Note: the PDK is modified. The flow below ran on IHP SG13G2 with a modified .lib file, in which the cells' delays, pin capacitances and power were randomly rescaled. The results are therefore not those of the original IHP SG13G2. The other PDK files (.lef, .gds, wire RC) are unchanged.

## config.mk

```make
export PLATFORM = ihp-sg13g2
export DESIGN_NAME = pdm_sd_modulator
export DESIGN_NICKNAME = d
export VERILOG_FILES = /design/src/rtl/pdm_sd_modulator.sv
export SDC_FILE = /design/constraint.sdc
export NUM_CORES = 1
export LEC_CHECK = 0
export BUFFER_PORTS_ARGS = -buffer_cell sg13g2_buf_2
export CORE_ASPECT_RATIO = 1.1
export CORE_MARGIN = 25
export CORE_UTILIZATION = 45
export DETAILED_ROUTE_END_ITERATION = 10
export LIB_FILES = /design/modified/sg13g2_stdcell_typ_1p20V_25C.lib
export PLACE_DENSITY_LB_ADDON = 0.2
export SLEW_MARGIN = 20
export SYNTH_ARGS = -nofsm -noshare
export SYNTH_HDL_FRONTEND = slang
export SYNTH_SLANG_ARGS = --single-unit
```

## constraint.sdc

```tcl
create_clock -name clk -period 1.8 [get_ports clk]
set_input_delay 0.27 -clock clk [delete_from_list [all_inputs] [get_ports clk]]
set_output_delay 0.27 -clock clk [all_outputs]
set_load 0.02 [all_outputs]
```

## src/rtl/pdm_sd_modulator.sv

```systemverilog
// Generic register FIFO; head entry is always presented on rd_dat.
// Latency: a pushed entry is visible to the reader on the following cycle.
// Backpressure: writes are ignored while full, reads ignored while empty.
module sync_fifo #(
  parameter int W     = 16,
  parameter int DEPTH = 2
) (
  input  logic         clk,
  input  logic         rst_n,
  input  logic         wr_en,
  input  logic [W-1:0] wr_dat,
  input  logic         rd_en,
  output logic [W-1:0] rd_dat,
  output logic         full,
  output logic         empty
);
  localparam int AW = (DEPTH > 1) ? $clog2(DEPTH) : 1;
  localparam logic [AW:0] FULL_CNT = (AW + 1)'(DEPTH);

  logic [W-1:0]  mem [DEPTH];
  logic [AW-1:0] wr_ptr;
  logic [AW-1:0] rd_ptr;
  logic [AW:0]   count;
  logic          do_wr;
  logic          do_rd;

  assign full   = (count == FULL_CNT);
  assign empty  = (count == '0);
  assign rd_dat = mem[rd_ptr];
  assign do_wr  = wr_en && !full;
  assign do_rd  = rd_en && !empty;

  always_ff @(posedge clk) begin
    if (!rst_n) begin
      wr_ptr <= '0;
      rd_ptr <= '0;
      count  <= '0;
    end else begin
      if (do_wr) begin
        mem[wr_ptr] <= wr_dat;
        wr_ptr      <= wr_ptr + 1'b1;
      end
      if (do_rd) rd_ptr <= rd_ptr + 1'b1;
      case ({do_wr, do_rd})
        2'b10:   count <= count + 1'b1;
        2'b01:   count <= count - 1'b1;
        default: count <= count;
      endcase
    end
  end
endmodule

// First-order sigma-delta PDM modulator: 16-bit PCM in, one PDM bit per clk, each sample held HOLD clocks.
// Latency: a sample accepted at edge t first shapes pdm_out after edge t+3.
// Backpressure: pcm_in_ready = !full of a 2-entry FIFO; the bit stream itself never stalls.
module pdm_sd_modulator #(
  parameter int HOLD = 64
) (
  input  logic        clk,
  input  logic        rst_n,
  input  logic [15:0] pcm_in,
  input  logic        pcm_in_valid,
  output logic        pcm_in_ready,
  output logic        pdm_out,
  output logic        busy,
  output logic        underrun
);
  localparam int CW = $clog2(HOLD);
  localparam logic [CW-1:0] LAST = CW'(HOLD - 1);
  localparam logic signed [17:0] FB_POS = 18'sd32768;
  localparam logic signed [17:0] FB_NEG = -18'sd32768;

  typedef enum logic {IDLE = 1'b0, RUN = 1'b1} state_t;

  state_t             state;
  state_t             state_nxt;
  logic               fifo_full;
  logic               fifo_empty;
  logic [15:0]        fifo_dat;
  logic               pop;
  logic               underrun_nxt;
  logic               hold_end;
  logic [CW-1:0]      hold_cnt;
  logic signed [15:0] x_cur;
  logic signed [17:0] acc;
  logic signed [17:0] x_ext;
  logic signed [17:0] fb;
  logic               pdm_bit;

  assign pcm_in_ready = !fifo_full;

  sync_fifo #(.W(16), .DEPTH(2)) u_fifo (
    .clk    (clk),
    .rst_n  (rst_n),
    .wr_en  (pcm_in_valid && pcm_in_ready),
    .wr_dat (pcm_in),
    .rd_en  (pop),
    .rd_dat (fifo_dat),
    .full   (fifo_full),
    .empty  (fifo_empty)
  );

  assign hold_end = (hold_cnt == LAST);

  always_ff @(posedge clk) begin
    if (!rst_n) state <= IDLE;
    else        state <= state_nxt;
  end

  always_comb begin
    state_nxt = state;
    case (state)
      IDLE:    if (!fifo_empty) state_nxt = RUN;
      RUN:     if (hold_end && fifo_empty) state_nxt = IDLE;
      default: state_nxt = IDLE;
    endcase
  end

  always_comb begin
    pop          = 1'b0;
    underrun_nxt = 1'b0;
    case (state)
      IDLE: pop = !fifo_empty;
      RUN: begin
        pop          = hold_end && !fifo_empty;
        underrun_nxt = hold_end && fifo_empty;
      end
      default: ;
    endcase
  end

  // Feedback is +/- full scale; the loop integrator carries over between samples and through IDLE.
  assign pdm_bit = !acc[17];
  assign x_ext   = {{2{x_cur[15]}}, x_cur};
  assign fb      = pdm_bit ? FB_POS : FB_NEG;

  always_ff @(posedge clk) begin
    if (!rst_n) begin
      acc      <= '0;
      x_cur    <= '0;
      hold_cnt <= '0;
      pdm_out  <= 1'b0;
      busy     <= 1'b0;
      underrun <= 1'b0;
    end else begin
      pdm_out  <= pdm_bit;
      acc      <= acc + x_ext - fb;
      busy     <= (state_nxt == RUN);
      underrun <= underrun_nxt;
      if (pop) begin
        x_cur    <= fifo_dat;
        hold_cnt <= '0;
      end else if (state == RUN) begin
        hold_cnt <= hold_cnt + 1'b1;
        if (underrun_nxt) x_cur <= '0;
      end
    end
  end
endmodule

```

## ihp-sg13g2_excerpts/config.mk

```make
# Some lines of ihp-sg13g2/config.mk
# A value set with ?= is a default, which the design's own settings replace.
export DONT_USE_CELLS += \
sg13g2_lgcp_1 \
sg13g2_sighold \
sg13g2_slgcp_1 \
sg13g2_dfrbp_2
export MIN_ROUTING_LAYER    ?= Metal2
export MAX_ROUTING_LAYER    ?= Metal5
```

## ihp-sg13g2_excerpts/tech.lef

```lef
# Some lines of ihp-sg13g2/lef/sg13g2_tech.lef
LAYER Metal1
  TYPE ROUTING ;
  DIRECTION HORIZONTAL ;
  PITCH 0.42 ;
  WIDTH 0.16 ;
END Metal1
LAYER Metal2
  TYPE ROUTING ;
  DIRECTION VERTICAL ;
  PITCH 0.48 ;
  WIDTH 0.20 ;
END Metal2
LAYER Metal3
  TYPE ROUTING ;
  DIRECTION HORIZONTAL ;
  PITCH 0.42 ;
  WIDTH 0.20 ;
END Metal3
LAYER Metal4
  TYPE ROUTING ;
  DIRECTION VERTICAL ;
  PITCH 0.48 ;
  WIDTH 0.20 ;
END Metal4
LAYER Metal5
  TYPE ROUTING ;
  DIRECTION HORIZONTAL ;
  PITCH 0.42 ;
  WIDTH 0.20 ;
END Metal5
# Some lines of ihp-sg13g2/lef/sg13g2_stdcell.lef
SITE CoreSite
  CLASS CORE ;
  SIZE 0.48 BY 3.78 ;
END CoreSite
```

## ihp-sg13g2_excerpts/setRC.tcl

```tcl
# Some lines of ihp-sg13g2/setRC.tcl
# Resistance in kohm and capacitance in pF, per um of wire. Final timing uses extracted values instead.
set_layer_rc -layer Metal2 -resistance 2.53519E-03 -capacitance 1.69121E-04
set_layer_rc -layer Metal3 -resistance 1.54329E-03 -capacitance 1.82832E-04
set_layer_rc -layer Metal4 -resistance 6.31424E-04 -capacitance 1.66454E-04
set_layer_rc -layer Metal5 -resistance 6.84051E-04 -capacitance 8.57431E-05
set_wire_rc -signal -resistance 2.07259E-03 -capacitance 1.73072E-04
set_wire_rc -clock -resistance 2.48603E-03 -capacitance 1.44812E-04
```

## ihp-sg13g2_excerpts/modified/cells.lib

```liberty
/* modified .lib (not the original values) */
/* Excerpt of the modified library that the flow read. It holds, for a selection of cell families,
   the type with the most total area after synthesis (run 1). It also covers part of the worst setup
   path after synthesis (run 1). Delay tables are given for some arcs of that path, cut to the rows
   and columns near its slews and loads. Where several tables fit an arc's edges, the slowest sets
   its delay; tables that set no delay on this path are left out. The other tables are samples, cut
   to their first index points. Other cells, attributes and tables are omitted. */
/* /design/modified/sg13g2_stdcell_typ_1p20V_25C.lib (modified) */
library (sg13g2_stdcell_typ_1p20V_25C) {
  delay_model : table_lookup;
  capacitive_load_unit (1,pf);
  leakage_power_unit : "1pW";
  time_unit : "1ns";
  voltage_unit : "1V";
  nom_voltage : 1.2;
  power_lut_template (POWER_7x7ds1) {
    variable_1 : input_transition_time;
    variable_2 : total_output_net_capacitance;
  }
  lu_table_template (TIMING_DELAY_7x7ds1) {
    variable_1 : input_net_transition;
    variable_2 : total_output_net_capacitance;
  }
  power_lut_template (passive_POWER_7x1ds1) {
    variable_1 : input_transition_time;
  }
  cell (sg13g2_a22oi_1) {
    area : 10.8486;
    cell_leakage_power : 152.752;
    pin (Y) {
      direction : "output";
      function : "!((A1*A2)+(B1*B2))";
      max_capacitance : 0.3;
      timing () {
        related_pin : "A2";
        timing_sense : negative_unate;
        timing_type : combinational;
        when : "(A1 * B1)";
        cell_rise (TIMING_DELAY_7x7ds1) {
          index_1 ("0.0186, 0.0966");
          index_2 ("0.001, 0.0234");
          values ( \
            "0.064461, 0.201779", \
            "0.0960091, 0.237249" \
          );
        }
      }
    }
    pin (A1) {
      direction : "input";
      capacitance : 0.00282429;
      rise_capacitance : 0.00280332;
      fall_capacitance : 0.00284525;
    }
    pin (A2) {
      direction : "input";
      capacitance : 0.00281708;
      rise_capacitance : 0.00286382;
      fall_capacitance : 0.00277034;
    }
    pin (B1) {
      direction : "input";
      capacitance : 0.00276446;
      rise_capacitance : 0.0028893;
      fall_capacitance : 0.00263964;
    }
    pin (B2) {
      direction : "input";
      capacitance : 0.002744;
      rise_capacitance : 0.0028017;
      fall_capacitance : 0.00268632;
    }
  }
  cell (sg13g2_and2_1) {
    area : 9.072;
    cell_leakage_power : 161.004;
    pin (X) {
      direction : "output";
      function : "(A*B)";
      max_capacitance : 0.3;
      timing () {
        related_pin : "A";
        timing_sense : positive_unate;
        timing_type : combinational;
        cell_rise (TIMING_DELAY_7x7ds1) {
          index_1 ("0.0186, 0.0966, 0.174");
          index_2 ("0.001, 0.0234, 0.039");
          values ( \
            "0.103424, 0.210728, 0.278905", \
            "0.15364, 0.262462, 0.33052", \
            "0.186593, 0.296704, 0.365115" \
          );
        }
      }
    }
    pin (A) {
      direction : "input";
      capacitance : 0.0031782;
      rise_capacitance : 0.00318046;
      fall_capacitance : 0.00317593;
    }
    pin (B) {
      direction : "input";
      capacitance : 0.00317015;
      rise_capacitance : 0.00323687;
      fall_capacitance : 0.00310343;
    }
  }
  cell (sg13g2_buf_1) {
    area : 7.2576;
    cell_leakage_power : 116.936;
    pin (X) {
      direction : "output";
      function : "A";
      max_capacitance : 0.3;
    }
    pin (A) {
      direction : "input";
      capacitance : 0.00262553;
      rise_capacitance : 0.00265957;
      fall_capacitance : 0.0025915;
    }
  }
  cell (sg13g2_buf_8) {
    area : 23.5872;
    pin (X) {
      direction : "output";
      function : "A";
      max_capacitance : 2.4;
      timing () {
        related_pin : "A";
        timing_sense : positive_unate;
        timing_type : combinational;
        cell_rise (TIMING_DELAY_7x7ds1) {
          index_1 ("0.0186, 0.0966");
          index_2 ("0.001, 0.1872, 0.312");
          values ( \
            "0.0687206, 0.158315, 0.212271", \
            "0.115225, 0.206265, 0.260038" \
          );
        }
      }
    }
    pin (A) {
      direction : "input";
      capacitance : 0.0099363;
      rise_capacitance : 0.0101023;
      fall_capacitance : 0.00977036;
    }
  }
  cell (sg13g2_dfrbpq_1) {
    area : 48.9888;
    cell_leakage_power : 658.566;
    pin (Q) {
      direction : "output";
      function : "IQ";
      max_capacitance : 0.3;
      timing () {
        related_pin : "CLK";
        timing_sense : non_unate;
        timing_type : rising_edge;
        cell_rise (TIMING_DELAY_7x7ds1) {
          index_1 ("0.0186, 0.0966");
          index_2 ("0.001, 0.0234");
          values ( \
            "0.178196, 0.252574", \
            "0.221027, 0.29606" \
          );
        }
      }
    }
    pin (CLK) {
      direction : "input";
      capacitance : 0.0026035;
      rise_capacitance : 0.00279119;
      fall_capacitance : 0.00238453;
      internal_power () {
        rise_power (passive_POWER_7x1ds1) {
          index_1 ("0.0186, 0.0966");
          values ( \
            "0.00541293, 0.00522364" \
          );
        }
      }
    }
    pin (D) {
      direction : "input";
      capacitance : 0.00133444;
      rise_capacitance : 0.00132496;
      fall_capacitance : 0.00134394;
    }
    pin (RESET_B) {
      direction : "input";
      capacitance : 0.00478146;
      rise_capacitance : 0.00479079;
      fall_capacitance : 0.00477368;
    }
    ff (IQ,IQN) {
      clear : "RESET_B'";
      clocked_on : "CLK";
      next_state : "D";
    }
  }
  cell (sg13g2_inv_1) {
    area : 5.4432;
    cell_leakage_power : 107.105;
    pin (Y) {
      direction : "output";
      function : "!(A)";
      max_capacitance : 0.3;
      timing () {
        related_pin : "A";
        timing_sense : negative_unate;
        timing_type : combinational;
        cell_rise (TIMING_DELAY_7x7ds1) {
          index_1 ("0.0186, 0.0966, 0.174");
          index_2 ("0.001, 0.0234");
          values ( \
            "0.0277623, 0.114611", \
            "0.0537751, 0.171962", \
            "0.0667701, 0.217391" \
          );
        }
      }
    }
    pin (A) {
      direction : "input";
      capacitance : 0.00260938;
      rise_capacitance : 0.00265647;
      fall_capacitance : 0.0025623;
    }
  }
  cell (sg13g2_mux2_1) {
    area : 18.144;
    cell_leakage_power : 337.484;
    pin (X) {
      direction : "output";
      function : "(!S*A0)+(S*A1)";
      max_capacitance : 0.3;
      internal_power () {
        related_pin : "S";
        rise_power (POWER_7x7ds1) {
          index_1 ("0.0186, 0.0966");
          index_2 ("0.001, 0.0234, 0.039");
          values ( \
            "0.00526453, 0.00548527, 0.00550122", \
            "0.00521155, 0.0054211, 0.00545498" \
          );
        }
      }
    }
    pin (A0) {
      direction : "input";
      capacitance : 0.00269713;
      rise_capacitance : 0.00273832;
      fall_capacitance : 0.00265594;
    }
    pin (A1) {
      direction : "input";
      capacitance : 0.00279807;
      rise_capacitance : 0.00283909;
      fall_capacitance : 0.00275705;
    }
    pin (S) {
      direction : "input";
      capacitance : 0.0048988;
      rise_capacitance : 0.00494369;
      fall_capacitance : 0.00485391;
    }
  }
  cell (sg13g2_mux2_2) {
    area : 19.9584;
    pin (X) {
      direction : "output";
      function : "(!S*A0)+(S*A1)";
      max_capacitance : 0.6;
      timing () {
        related_pin : "A0";
        timing_sense : positive_unate;
        timing_type : combinational;
        cell_fall (TIMING_DELAY_7x7ds1) {
          index_1 ("0.0186, 0.0966");
          index_2 ("0.001, 0.0468, 0.078");
          values ( \
            "0.158414, 0.277583, 0.330437", \
            "0.203301, 0.322778, 0.376175" \
          );
        }
      }
    }
    pin (A0) {
      direction : "input";
      capacitance : 0.00268892;
      rise_capacitance : 0.0027272;
      fall_capacitance : 0.00265062;
    }
    pin (A1) {
      direction : "input";
      capacitance : 0.00278901;
      rise_capacitance : 0.00282743;
      fall_capacitance : 0.00275059;
    }
    pin (S) {
      direction : "input";
      capacitance : 0.00489091;
      rise_capacitance : 0.00493594;
      fall_capacitance : 0.00484588;
    }
  }
  cell (sg13g2_nand3_1) {
    area : 9.072;
    cell_leakage_power : 182.216;
    pin (Y) {
      direction : "output";
      function : "!(A*B*C)";
      max_capacitance : 0.3;
      timing () {
        related_pin : "A";
        timing_sense : negative_unate;
        timing_type : combinational;
        cell_rise (TIMING_DELAY_7x7ds1) {
          index_1 ("0.0186, 0.0966");
          index_2 ("0.001, 0.0234, 0.039");
          values ( \
            "0.0297176, 0.103689, 0.153846", \
            "0.0571813, 0.153547, 0.205317" \
          );
        }
      }
    }
    pin (A) {
      direction : "input";
      capacitance : 0.00267819;
      rise_capacitance : 0.00271164;
      fall_capacitance : 0.00264473;
    }
    pin (B) {
      direction : "input";
      capacitance : 0.00279883;
      rise_capacitance : 0.00289687;
      fall_capacitance : 0.00270079;
    }
    pin (C) {
      direction : "input";
      capacitance : 0.00277063;
      rise_capacitance : 0.00288323;
      fall_capacitance : 0.00265802;
    }
  }
  cell (sg13g2_nor2_1) {
    area : 7.2576;
    cell_leakage_power : 167.505;
    pin (Y) {
      direction : "output";
      function : "!(A+B)";
      max_capacitance : 0.3;
      internal_power () {
        related_pin : "B";
        rise_power (POWER_7x7ds1) {
          index_1 ("0.0186, 0.0966, 0.174");
          index_2 ("0.001, 0.0234, 0.039");
          values ( \
            "0.00113793, 0.00135076, 0.00135204", \
            "0.00109543, 0.00122173, 0.00123982", \
            "0.00117393, 0.00121046, 0.00122016" \
          );
        }
      }
    }
    pin (A) {
      direction : "input";
      capacitance : 0.0026758;
      rise_capacitance : 0.00265072;
      fall_capacitance : 0.00270088;
    }
    pin (B) {
      direction : "input";
      capacitance : 0.00256877;
      rise_capacitance : 0.00263364;
      fall_capacitance : 0.0025039;
    }
  }
  cell (sg13g2_nor3_2) {
    area : 16.3296;
    pin (Y) {
      direction : "output";
      function : "!(A+B+C)";
      max_capacitance : 0.6;
      timing () {
        related_pin : "A";
        timing_sense : negative_unate;
        timing_type : combinational;
        cell_fall (TIMING_DELAY_7x7ds1) {
          index_1 ("0.174, 0.3294, 0.6408");
          index_2 ("0.001, 0.0468, 0.078");
          values ( \
            "0.088483, 0.196254, 0.247347", \
            "0.117564, 0.262798, 0.326901", \
            "0.157078, 0.360303, 0.447485" \
          );
        }
      }
    }
    pin (A) {
      direction : "input";
      capacitance : 0.00506853;
      rise_capacitance : 0.00501064;
      fall_capacitance : 0.00512641;
    }
    pin (B) {
      direction : "input";
      capacitance : 0.00506158;
      rise_capacitance : 0.00506013;
      fall_capacitance : 0.00506303;
    }
    pin (C) {
      direction : "input";
      capacitance : 0.00490323;
      rise_capacitance : 0.00505397;
      fall_capacitance : 0.00475248;
    }
  }
  cell (sg13g2_o21ai_1) {
    area : 9.072;
    cell_leakage_power : 184.894;
    pin (Y) {
      direction : "output";
      function : "!((A1+A2)*B1)";
      max_capacitance : 0.3;
      timing () {
        related_pin : "B1";
        timing_sense : negative_unate;
        timing_type : combinational;
        when : "(!A1 * A2)";
        cell_rise (TIMING_DELAY_7x7ds1) {
          index_1 ("0.0186, 0.0966");
          index_2 ("0.001, 0.0234");
          values ( \
            "0.0466561, 0.184876", \
            "0.0889858, 0.262116" \
          );
        }
      }
    }
    pin (A1) {
      direction : "input";
      capacitance : 0.00337155;
      rise_capacitance : 0.00346418;
      fall_capacitance : 0.00327892;
    }
    pin (A2) {
      direction : "input";
      capacitance : 0.0033406;
      rise_capacitance : 0.00352754;
      fall_capacitance : 0.00315366;
    }
    pin (B1) {
      direction : "input";
      capacitance : 0.00320963;
      rise_capacitance : 0.00329962;
      fall_capacitance : 0.00311964;
    }
  }
  cell (sg13g2_or2_1) {
    area : 9.072;
    cell_leakage_power : 201.066;
    pin (X) {
      direction : "output";
      function : "(A+B)";
      max_capacitance : 0.3;
      timing () {
        related_pin : "A";
        timing_sense : positive_unate;
        timing_type : combinational;
        cell_rise (TIMING_DELAY_7x7ds1) {
          index_1 ("0.0186, 0.0966, 0.174");
          index_2 ("0.001, 0.0234, 0.039");
          values ( \
            "0.0868047, 0.188405, 0.255292", \
            "0.144037, 0.246443, 0.313412", \
            "0.180945, 0.284691, 0.351596" \
          );
        }
      }
    }
    pin (A) {
      direction : "input";
      capacitance : 0.00271563;
      rise_capacitance : 0.00270523;
      fall_capacitance : 0.00272601;
    }
    pin (B) {
      direction : "input";
      capacitance : 0.00252683;
      rise_capacitance : 0.00258386;
      fall_capacitance : 0.0024698;
    }
  }
  cell (sg13g2_tiehi) {
    area : 7.2576;
    cell_leakage_power : 64.4534;
    pin (L_HI) {
      direction : "output";
      function : "1";
    }
  }
  cell (sg13g2_xnor2_1) {
    area : 14.5152;
    cell_leakage_power : 315.523;
    pin (Y) {
      direction : "output";
      function : "!(A^B)";
      max_capacitance : 0.3;
      timing () {
        related_pin : "A";
        timing_sense : non_unate;
        timing_type : combinational;
        cell_rise (TIMING_DELAY_7x7ds1) {
          index_1 ("0.0186, 0.0966, 0.174");
          index_2 ("0.001, 0.0234");
          values ( \
            "0.0609236, 0.208785", \
            "0.0917703, 0.244813", \
            "0.110933, 0.275931" \
          );
        }
      }
    }
    pin (A) {
      direction : "input";
      capacitance : 0.00517205;
      rise_capacitance : 0.00520258;
      fall_capacitance : 0.00514151;
    }
    pin (B) {
      direction : "input";
      capacitance : 0.00468125;
      rise_capacitance : 0.00470084;
      fall_capacitance : 0.00466165;
    }
  }
}
```

(results with the modified .lib)
# Cells and area after synthesis (run 1), for the excerpt's cell types
synth_cell_usage:
  columns: ["cell_type", "count", "area_um2"]
  rows:
  - ["dfrbpq_1", 80, 3919.1]
  - ["mux2_1", 54, 979.8]
  - ["nor2_1", 61, 442.7]
  - ["xnor2_1", 24, 348.4]
  - ["a22oi_1", 22, 238.7]
  - ["o21ai_1", 26, 235.9]
  - ["buf_1", 24, 174.2]
  - ["nand3_1", 18, 163.3]
  - ["or2_1", 15, 136.1]
  - ["and2_1", 11, 99.8]
  - ["inv_1", 17, 92.5]
  - ["buf_8", 2, 47.2]
  - ["mux2_2", 2, 39.9]
  - ["nor3_2", 1, 16.3]
  - ["tiehi", 1, 7.3]
  - ["types not in the excerpt (20)", 122, 1311.8]
  - ["total", 480, 8252.9]

# Worst setup path after synthesis (run 1), arc by arc
# No wires, ideal clock.
synth_path_start:
  kind: "flip-flop to flip-flop"
  launch_clk_at_ns: 0.0000
synth_arcs:
  columns: ["cell_type", "arc", "edge_in_out", "input_slew_ns", "fanout", "load_pF", "cell_delay_ns", "t_out_ns"]
  rows:
  - ["dfrbpq_1", "CLK->Q", "rise->rise", 0.0000, 1, 0.0101, 0.1981, 0.1981]
  - ["buf_8", "A->X", "rise->rise", 0.0594, 8, 0.0244, 0.1044, 0.3025]
  - ["xnor2_1", "A->Y", "rise->rise", 0.0338, 6, 0.0216, 0.2040, 0.5065]
  - ["mux2_2", "S->X", "rise->fall", 0.2304, 2, 0.0059, 0.3162, 0.8227]
  - ["mux2_2", "A0->X", "fall->fall", 0.0559, 2, 0.0062, 0.1935, 1.0162]
  - ["o21ai_1", "B1->Y", "fall->rise", 0.0568, 2, 0.0077, 0.1136, 1.1297]
  - ["nor3_2", "A->Y", "rise->fall", 0.2110, 3, 0.0082, 0.1136, 1.2433]
  - ["a22oi_1", "A2->Y", "fall->rise", 0.0748, 1, 0.0049, 0.1118, 1.3552]
  - ["mux2_1", "S->X", "rise->fall", 0.0916, 1, 0.0013, 0.2307, 1.5858]
synth_capture:
  t_arrival_ns: 1.5858
  required_ns: 1.6566
  slack_ns: 0.0708

(results with the modified .lib)
==> results of run 1 <==
-- critical path, stage by stage, from the launching register on --
cell and delay [ns]:
dfrbpq_2 0.23, xnor2_1 0.18, mux2_1 0.29, a21oi_2 0.09, a221oi_1 0.05, buf_2 0.15, nand3b_1 0.28, a22oi_1 0.17
mux2_1 0.24
-- power by group through the flow --
stage / Sequential (µW) / Clock [µW] / Combinational (µW)
after detailed placement: 1640 / 0 / 1390
after global placement: 1630 / 0 / 1360
after floorplan: 1580 / 0 / 1130
after CTS: 1630 / 1410 / 1440
after global routing: 1670 / 1470 / 1680
final: 1630 / 1370 / 1470
-- repair_timing --
item                                    CTS  global route
gates cloned                              0             0
gates resized for setup                   3             9
endpoints found under the setup margin   10            19
pin swaps                                 7            17
setup buffers                             5            11
-- cell families after synthesis --
family,after synthesis,share of synthesized area
muxes,56,0.124
other,1,0.000879
and+or+nand+nor,170,0.178
AOI/OAI and AO/OA,87,0.110
xor gates and xnor gates,41,0.0721
DFF,80,0.475
buffers and inverters,45,0.0409
-- synthesized netlist by cell type, drive strengths merged --
cell,count,area [µm²]
a21o,9,114
a21oi,23,214
a221oi,7,102
a22oi,22,239
and2,12,111
and4,1,14.5
buf,28,245
dfrbpq,80,3920
inv,17,92.5
mux2,56,1020
nand2,22,160
nand2b,5,45.4
nand3,18,163
nand3b,5,63.5
nand4,7,76.2
nor2,61,443
nor2b,7,63.5
nor3,9,88.9
nor4,4,54.4
o21ai,26,236
or2,16,147
or3,2,25.4
or4,1,14.5
tiehi,1,7.26
xnor2,24,348
xor2,17,247
-- per-layer routing --
| metal | GRT usage | routed length (µm) | up-vias | part of all wire |
|---|---|---|---|---|
| Metal5 | 0 | 36 | - | 0.0028 |
| Metal4 | 0 | 254 | 2 | 0.019 |
| Metal3 | 0.0826 | 5330 | 44 | 0.41 |
| Metal2 | 0.138 | 7450 | 1481 | 0.57 |
| Metal1 | - | - | 1941 | - |
-- flip-flops by register name, indices dropped and copies added, names as in the netlist, named ones only --
name	flops
u_fifo.mem	32
acc	18
x_cur	16
hold_cnt	6
u_fifo.count	2
busy	1
pdm_out	1
u_fifo.rd_ptr	1
u_fifo.wr_ptr	1
underrun	1
-- how the worst max path moves through the flow --
| stage | from | to | slack (ns) | depth (start not counted) |
|---|---|---|---|---|
| floorplan | x_cur[12]$_SDFFE_PN0P_ | acc[16]$_SDFF_PN0_ | 0.07 | 8 |
| global placement | x_cur[1]$_SDFFE_PN0P_ | acc[9]$_SDFF_PN0_ | -0.04 | 7 |
| detailed placement | x_cur[1]$_SDFFE_PN0P_ | acc[9]$_SDFF_PN0_ | -0.12 | 7 |
| CTS | x_cur[1]$_SDFFE_PN0P_ | acc[17]$_SDFF_PN0_ | -0.007 | 9 |
| global route | x_cur[6]$_SDFFE_PN0P_ | acc[16]$_SDFF_PN0_ | -0.18 | 8 |
| finish | x_cur[6]$_SDFFE_PN0P_ | acc[16]$_SDFF_PN0_ | -0.02 | 8 |
-- metrics by stage --
step | hold WS (ns) | setup TNS (ns) | util | instance area, µm²
2_1_floorplan | 0.310 | 0 | - | 8830
3_3_place_gp | 0.327 | -0.0869 | 0.508 | 9140
3_5_place_dp | 0.345 | -0.650 | 0.508 | 9140
4_1_cts | 0.101 | -0.00728 | 0.552 | 9940
5_1_grt | 0.104 | -1.34 | 0.557 | 10000
6_report | 0.128 | -0.0460 | 0.557 | 10000
-- layout make-up --
class	instances	share of cell area
repair buffers	80	0.0658
flip-flops and latches	80	0.392
tie cells	80	0.0579
clock buffers	17	0.0747
multi-input cells	354	0.400
inverters	17	0.00923
==> results.ini, run 1 <==
[run_status]
status = finished with violations
violations = fanout limit, setup timing

[timing]
post-route-period-util = 1.01
setup_ws_ns = -0.0242
relSlewSlack = 0.814
fmax_mhz = 548
tightest_slew_ns = 0.467
setup_viol = 2
drv_slew = 0
fin_crit_ns = 1.82
clock_skew_ns = 0.00801
fanout_violations = 1
rsz0062_at_grt = true
hold_viol_final = 0

[setup_path]
worstPathRequired_ns = 2.06
critPathKind = register to register
r2r-end = acc[16]$_SDFF_PN0_
worstSetupStartpointType = register
crit_fanout = 6
crit_path_end_kind = register
r2r_cells = 8
r2r-start = x_cur[6]$_SDFFE_PN0P_
worstPathArrival_ns = 2.08
ff2ff_setup_slack_ns = -0.02

[floorplan]
ios = 23
num_rows = 37
tapCellCount = 0
die-area_um2 = 34400
core_um2 = 18000
initial_utilization = 0.459
die_w_um = 179
die_h_um = 192

[power]
total_leakage_power_uw = 0.641
finalPower_uw = 4470
switching_share = 0.366
netSwitchingPower_uw = 1640
powerDensity_nw_per_um2 = 446
seqPwrFrac = 0.364
vdd_ir_drop_max_mv = 3.96
pwr-share-clk = 0.306
p_int_uw = 2830
combPwrFrac = 0.329

[global_routing]
grt_max_degree = 17
overflow = 0
grt_usage = 0.0536
antenna_found_initial = 0
first_global_vias = 3534
grt_pass1_wl_um = 21100

[flow_run]
cap_violations = 0

[hold_path]
hold_class = primary input to register
worst_hold_path.endpoint = u_fifo.mem[0][11]$_DFFE_PP_
hold_depth = 2
hold_start = pcm_in[11]

[synth]
synth_warnings = 1
syn-instance-count = 480
ys_ff_latch = 80
synth-seq-area-share = 0.475
yosysUniqueCellTypes = 35
syn_area_um2 = 8250
syn_avg_cell_area_um2 = 17.2

[clock_tree]
cts_num_sinks = 80
postCtsHoldBufs = 0
cts_tree = done
clock_latency_ns = 0.40
path_clk_slew_ns = 0.04
cts_buffers = 17
htree_levels = 4
cts-root-buf = buf_8
cts_buffer_depth = 2

[place]
port_buffers = 22
hpwl_um = 9920
post-place-cells = 597
preCtsSetupSlack_ns = -0.125
place_congestion = 0.454

[route]
wl_um = 13100
drtIter0Drc = 155
drc = 0
dr_total_vias = 3468
ant_nets = 0
dr.pass1.iters = 4
wl_per_cell_um = 20.8
drt-vias-per-instance = 5.52

[finish]
final-seq-area_um2 = 3930
syn_to_final_growth_pct = 21.5
finalNetCount = 649
multi_input_area_um2 = 4020
nFillCells = 997
fin_cells = 628
mostFrequentLayoutCells = 80 x tiehi, 73 x dfrbpq_1, 60 x nor2_1
antennaDiodeCount = 0
drive_gt1_frac = 0.108
layout_commonest_cell = tiehi

Power figures use the tool's default switching activity.
==> run 2, diff against run 1 <==
Settings changed: ABC_AREA from default to 1, SYNTH_HIERARCHICAL from default to 1.
(results with the modified .lib)
==> run 2 against run 1 <==
  * The flow finishes with violations (fanout limit)
  * Total power rose by 1.4%
  * Critical path type unchanged
  * Cell count rose by 5.6%
  * Largest power group is now combinational cells
  * Global-route usage fell by 0.41 points
  * Clock power fell by 38%
  * Synthesized area fell by 8.3%
  * Critical endpoint unchanged
  * Register-to-register slack improved by 0.09 ns
  * Highest routed layer is now Metal4
  * Design area fell by 9.6%
  * Largest cell class is now sequential cells
==> results.ini, run 2 <==
[flow_run]
cap_violations = 0  ; unchanged

[floorplan]
die-area_um2 = 32300  ; -6.1%
die_w_um = 174  ; -3.1%
die_h_um = 186  ; -3.1%
ios = 23  ; unchanged
initial_utilization = 0.465  ; +0.00665
tapCellCount = 0  ; unchanged
num_rows = 35  ; -5.4%
core_um2 = 16300  ; -9.6%

[synth]
synth_xor_area_frac = 0.0595  ; -0.0126
synth_compound_area_frac = 0.119  ; +0.00927
syn_avg_cell_area_um2 = 14.8  ; -14%
synthMuxAreaShare = 0  ; -0.124
synth-seq-area-share = 0.518  ; +0.0431
synthDominantCellAreaShare = 0.518  ; +0.0431
syn-instance-count = 510  ; +6.3%
ys.flop_type = dfrbpq_1
yosysTopAreaCell = dfrbpq_1
ys_ff_latch = 80  ; unchanged
yosys-top-cells-area = dfrbpq_1 52%, nor2_1 11%, a21oi_1 7.7%, nand2_1 5.1%, inv_1 4.5%
synth_warnings = 4  ; +3
synthSimpleGateAreaFrac = 0.236  ; +0.0577
yosysUniqueCellTypes = 27  ; -23%
synth_comb_area_leader = simple AND/OR/NAND/NOR gates
synth_commonest_cells = 111 x nor2_1, 80 x dfrbpq_1, 64 x a21oi_1, 63 x inv_1, 53 x nand2_1
synth.most_common_cell = nor2_1
syn_area_um2 = 7570  ; -8.3%

[clock_tree]
cts_num_sinks = 80  ; unchanged
cts_buffer_depth = 2  ; unchanged
htree_levels = 4  ; unchanged
cts_buffers = 17  ; unchanged
cts-root-buf = buf_4
clock_latency_ns = 0.45  ; +0.05 ns
cts_tree = done
path_clk_slew_ns = 0.04  ; about the same

[timing]
clock_skew_ns = 0.00447  ; -0.00353 ns
drv_slew = 0  ; unchanged
post-route-period-util = 0.965  ; -0.0489
setup_tns_ns = 0  ; +0.0460 ns
fanout_violations = 1  ; unchanged
setup_viol = 0  ; -2
relSlewSlack = 0.896  ; +0.0827
fin_crit_ns = 1.74  ; -0.0880 ns
fmax_mhz = 576  ; +5.1%
tightest_slew_ns = 0.260  ; -0.207 ns
rsz0062_at_grt = true
hold_viol_final = 0  ; unchanged

[route]
drc = 0  ; unchanged
wl_metal2_um = 6200  ; -17%
dr_total_vias = 3271  ; -5.7%
drtIter0Drc = 76  ; -51%
wl_metal4_um = 162  ; -36%
ant_nets = 0  ; unchanged
wl_per_cell_um = 16.7  ; -20%
wl_metal3_um = 4720  ; -12%
top_layer_used = Metal4
dr.pass1.iters = 4  ; unchanged
drt-vias-per-instance = 4.93  ; -11%
wl_um = 11100  ; -15%

[finish]
nFillCells = 943  ; -5.4%
layout_commonest_cell = nor2_1
antennaDiodeCount = 0  ; unchanged
syn_to_final_growth_pct = 19.8
mostFrequentLayoutCells = 110 x nor2_1, 80 x tiehi, 75 x dfrbpq_1
drive_gt1_frac = 0.130  ; +0.0214
regMostFlops = u_fifo/mem
top_regs = u_fifo/mem (32), acc (18), x_cur (16)
finalNetCount = 684  ; +5.4%
largest_reg_flops = 32  ; unchanged

[power]
pwr-share-clk = 0.188  ; -0.118
netSwitchingPower_uw = 1860  ; +14%
powerDensity_nw_per_um2 = 500  ; +12%
p_int_uw = 2670  ; -5.8%
seqPwrFrac = 0.377  ; +0.013
switching_share = 0.411  ; +0.0446
finalPower_uw = 4530  ; +1.4%
total_leakage_power_uw = 0.574  ; -11%
combPwrFrac = 0.436  ; +0.107
vdd_ir_drop_max_mv = 8.93  ; +130%

[global_routing]
antenna_found_initial = 0  ; unchanged
grt_usage = 0.0495  ; -0.00413
first_global_vias = 3361  ; -4.9%
grt_pass1_wl_um = 18700  ; -11%
grt_max_degree = 17  ; unchanged
overflow = 0  ; unchanged

[run_status]
status = finished with violations
violations = fanout limit

[setup_path]
worstPathArrival_ns = 2.04  ; -0.04 ns
crit_fanout = 3  ; -3
worstSetupStartpointType = register
crit_path_end_kind = register
critPathKind = register to register
worstPathRequired_ns = 2.11  ; +0.05 ns

[place]
place_congestion = 0.460  ; +1.3%
port_buffers = 22  ; unchanged
hpwl_um = 8570  ; -14%

[hold_path]
hold_class = primary input to register

## run 2: changes by cell type after synthesis, moves of 14 or more
cell and delta:
a21oi_1 +42, buf_1 -16, inv_1 +46, mux2_1 -54
nand2_1 +31, nand2_2 +14, nor2_1 +50
## run 2: layout make-up
class	instances	area [µm²]	share of cell area
clock buffers	17	392	0.0432
inverters	64	356	0.0392
repair buffers	72	628	0.0693
multi-input cells	350	3180	0.351
tie cells	80	581	0.0641
flip-flops and latches	80	3930	0.433
## run 2: kinds of logic after synthesis
kind of cell    Yosys count
xor+xnor                 31
compound gates           95
other cells               2
simple gates            224
flops                    80
buf+inv                  78
## run 2: final timing paths
path / startpoint / to / slack, ns / cells after the start
worst min register to register: acc[17]$_SDFF_PN0_ / pdm_out$_SDFF_PN0_ / 0.30 / 1
worst max-delay path: acc[4]$_SDFF_PN0_ / acc[16]$_SDFF_PN0_ / 0.06 / 17
worst min-delay path: pcm_in[13] / u_fifo/mem[0][13]$_DFFE_PP_ / 0.03 / 3
worst max register to register: acc[4]$_SDFF_PN0_ / acc[16]$_SDFF_PN0_ / 0.06 / 17
## run 2: repair_timing
action | in CTS | in global routing
hold buffers | 0 | 2
setup buffers | 1 | 7
endpoints found under the setup margin | 2 | 5
cloned | 0 | 0
resized for setup | 2 | 16
pin swaps | 2 | 8
endpoints found under the hold margin | 0 | 2
## run 2: per-stage QoR
step | cells | area, µm² | utilization | hold slack (ns) | worst slack [ns]
2_1_floorplan | 588 | 8130 | - | 0.282 | 0.0844
3_3_place_gp | 636 | 8520 | 0.524 | 0.297 | 0.0566
3_5_place_dp | 636 | 8520 | 0.524 | 0.294 | 0.0134
4_1_cts | 654 | 8930 | 0.549 | 0.0125 | 0.0135
5_1_grt | 663 | 9060 | 0.558 | 0.000646 | -0.108
6_report | 663 | 9060 | 0.558 | 0.0343 | 0.0638
## run 2: critical path: stages (launching register included)
cell	delay, ns
dfrbpq_2	0.23
xnor2_1	0.13
xnor2_1	0.16
nand4_1	0.18
nand2_2	0.07
nand3_1	0.11
nand2_2	0.07
nand2_2	0.06
nand2_2	0.05
nand2_2	0.06
nand2_2	0.05
nand2_2	0.06
nand2_2	0.05
nand2_2	0.07
nand2_2	0.05
nand2_2	0.05
xnor2_1	0.11
nor2_2	0.06
## run 2: power by group through the flow
stage,registers (µW),clock network [µW],logic [µW]
2_1_floorplan,1680,0,1400
3_3_place_gp,1710,0,1810
3_5_place_dp,1720,0,1830
4_1_cts,1710,884,1860
5_1_grt,1750,961,2300
6_report,1710,851,1970
## run 2: per-layer routing
metal | vias to the layer above | track usage
Metal2 | 1343 | 0.125
Metal1 | 1902 | -
Metal5 | - | 0
Metal4 | 0 | 0
Metal3 | 26 | 0.0786
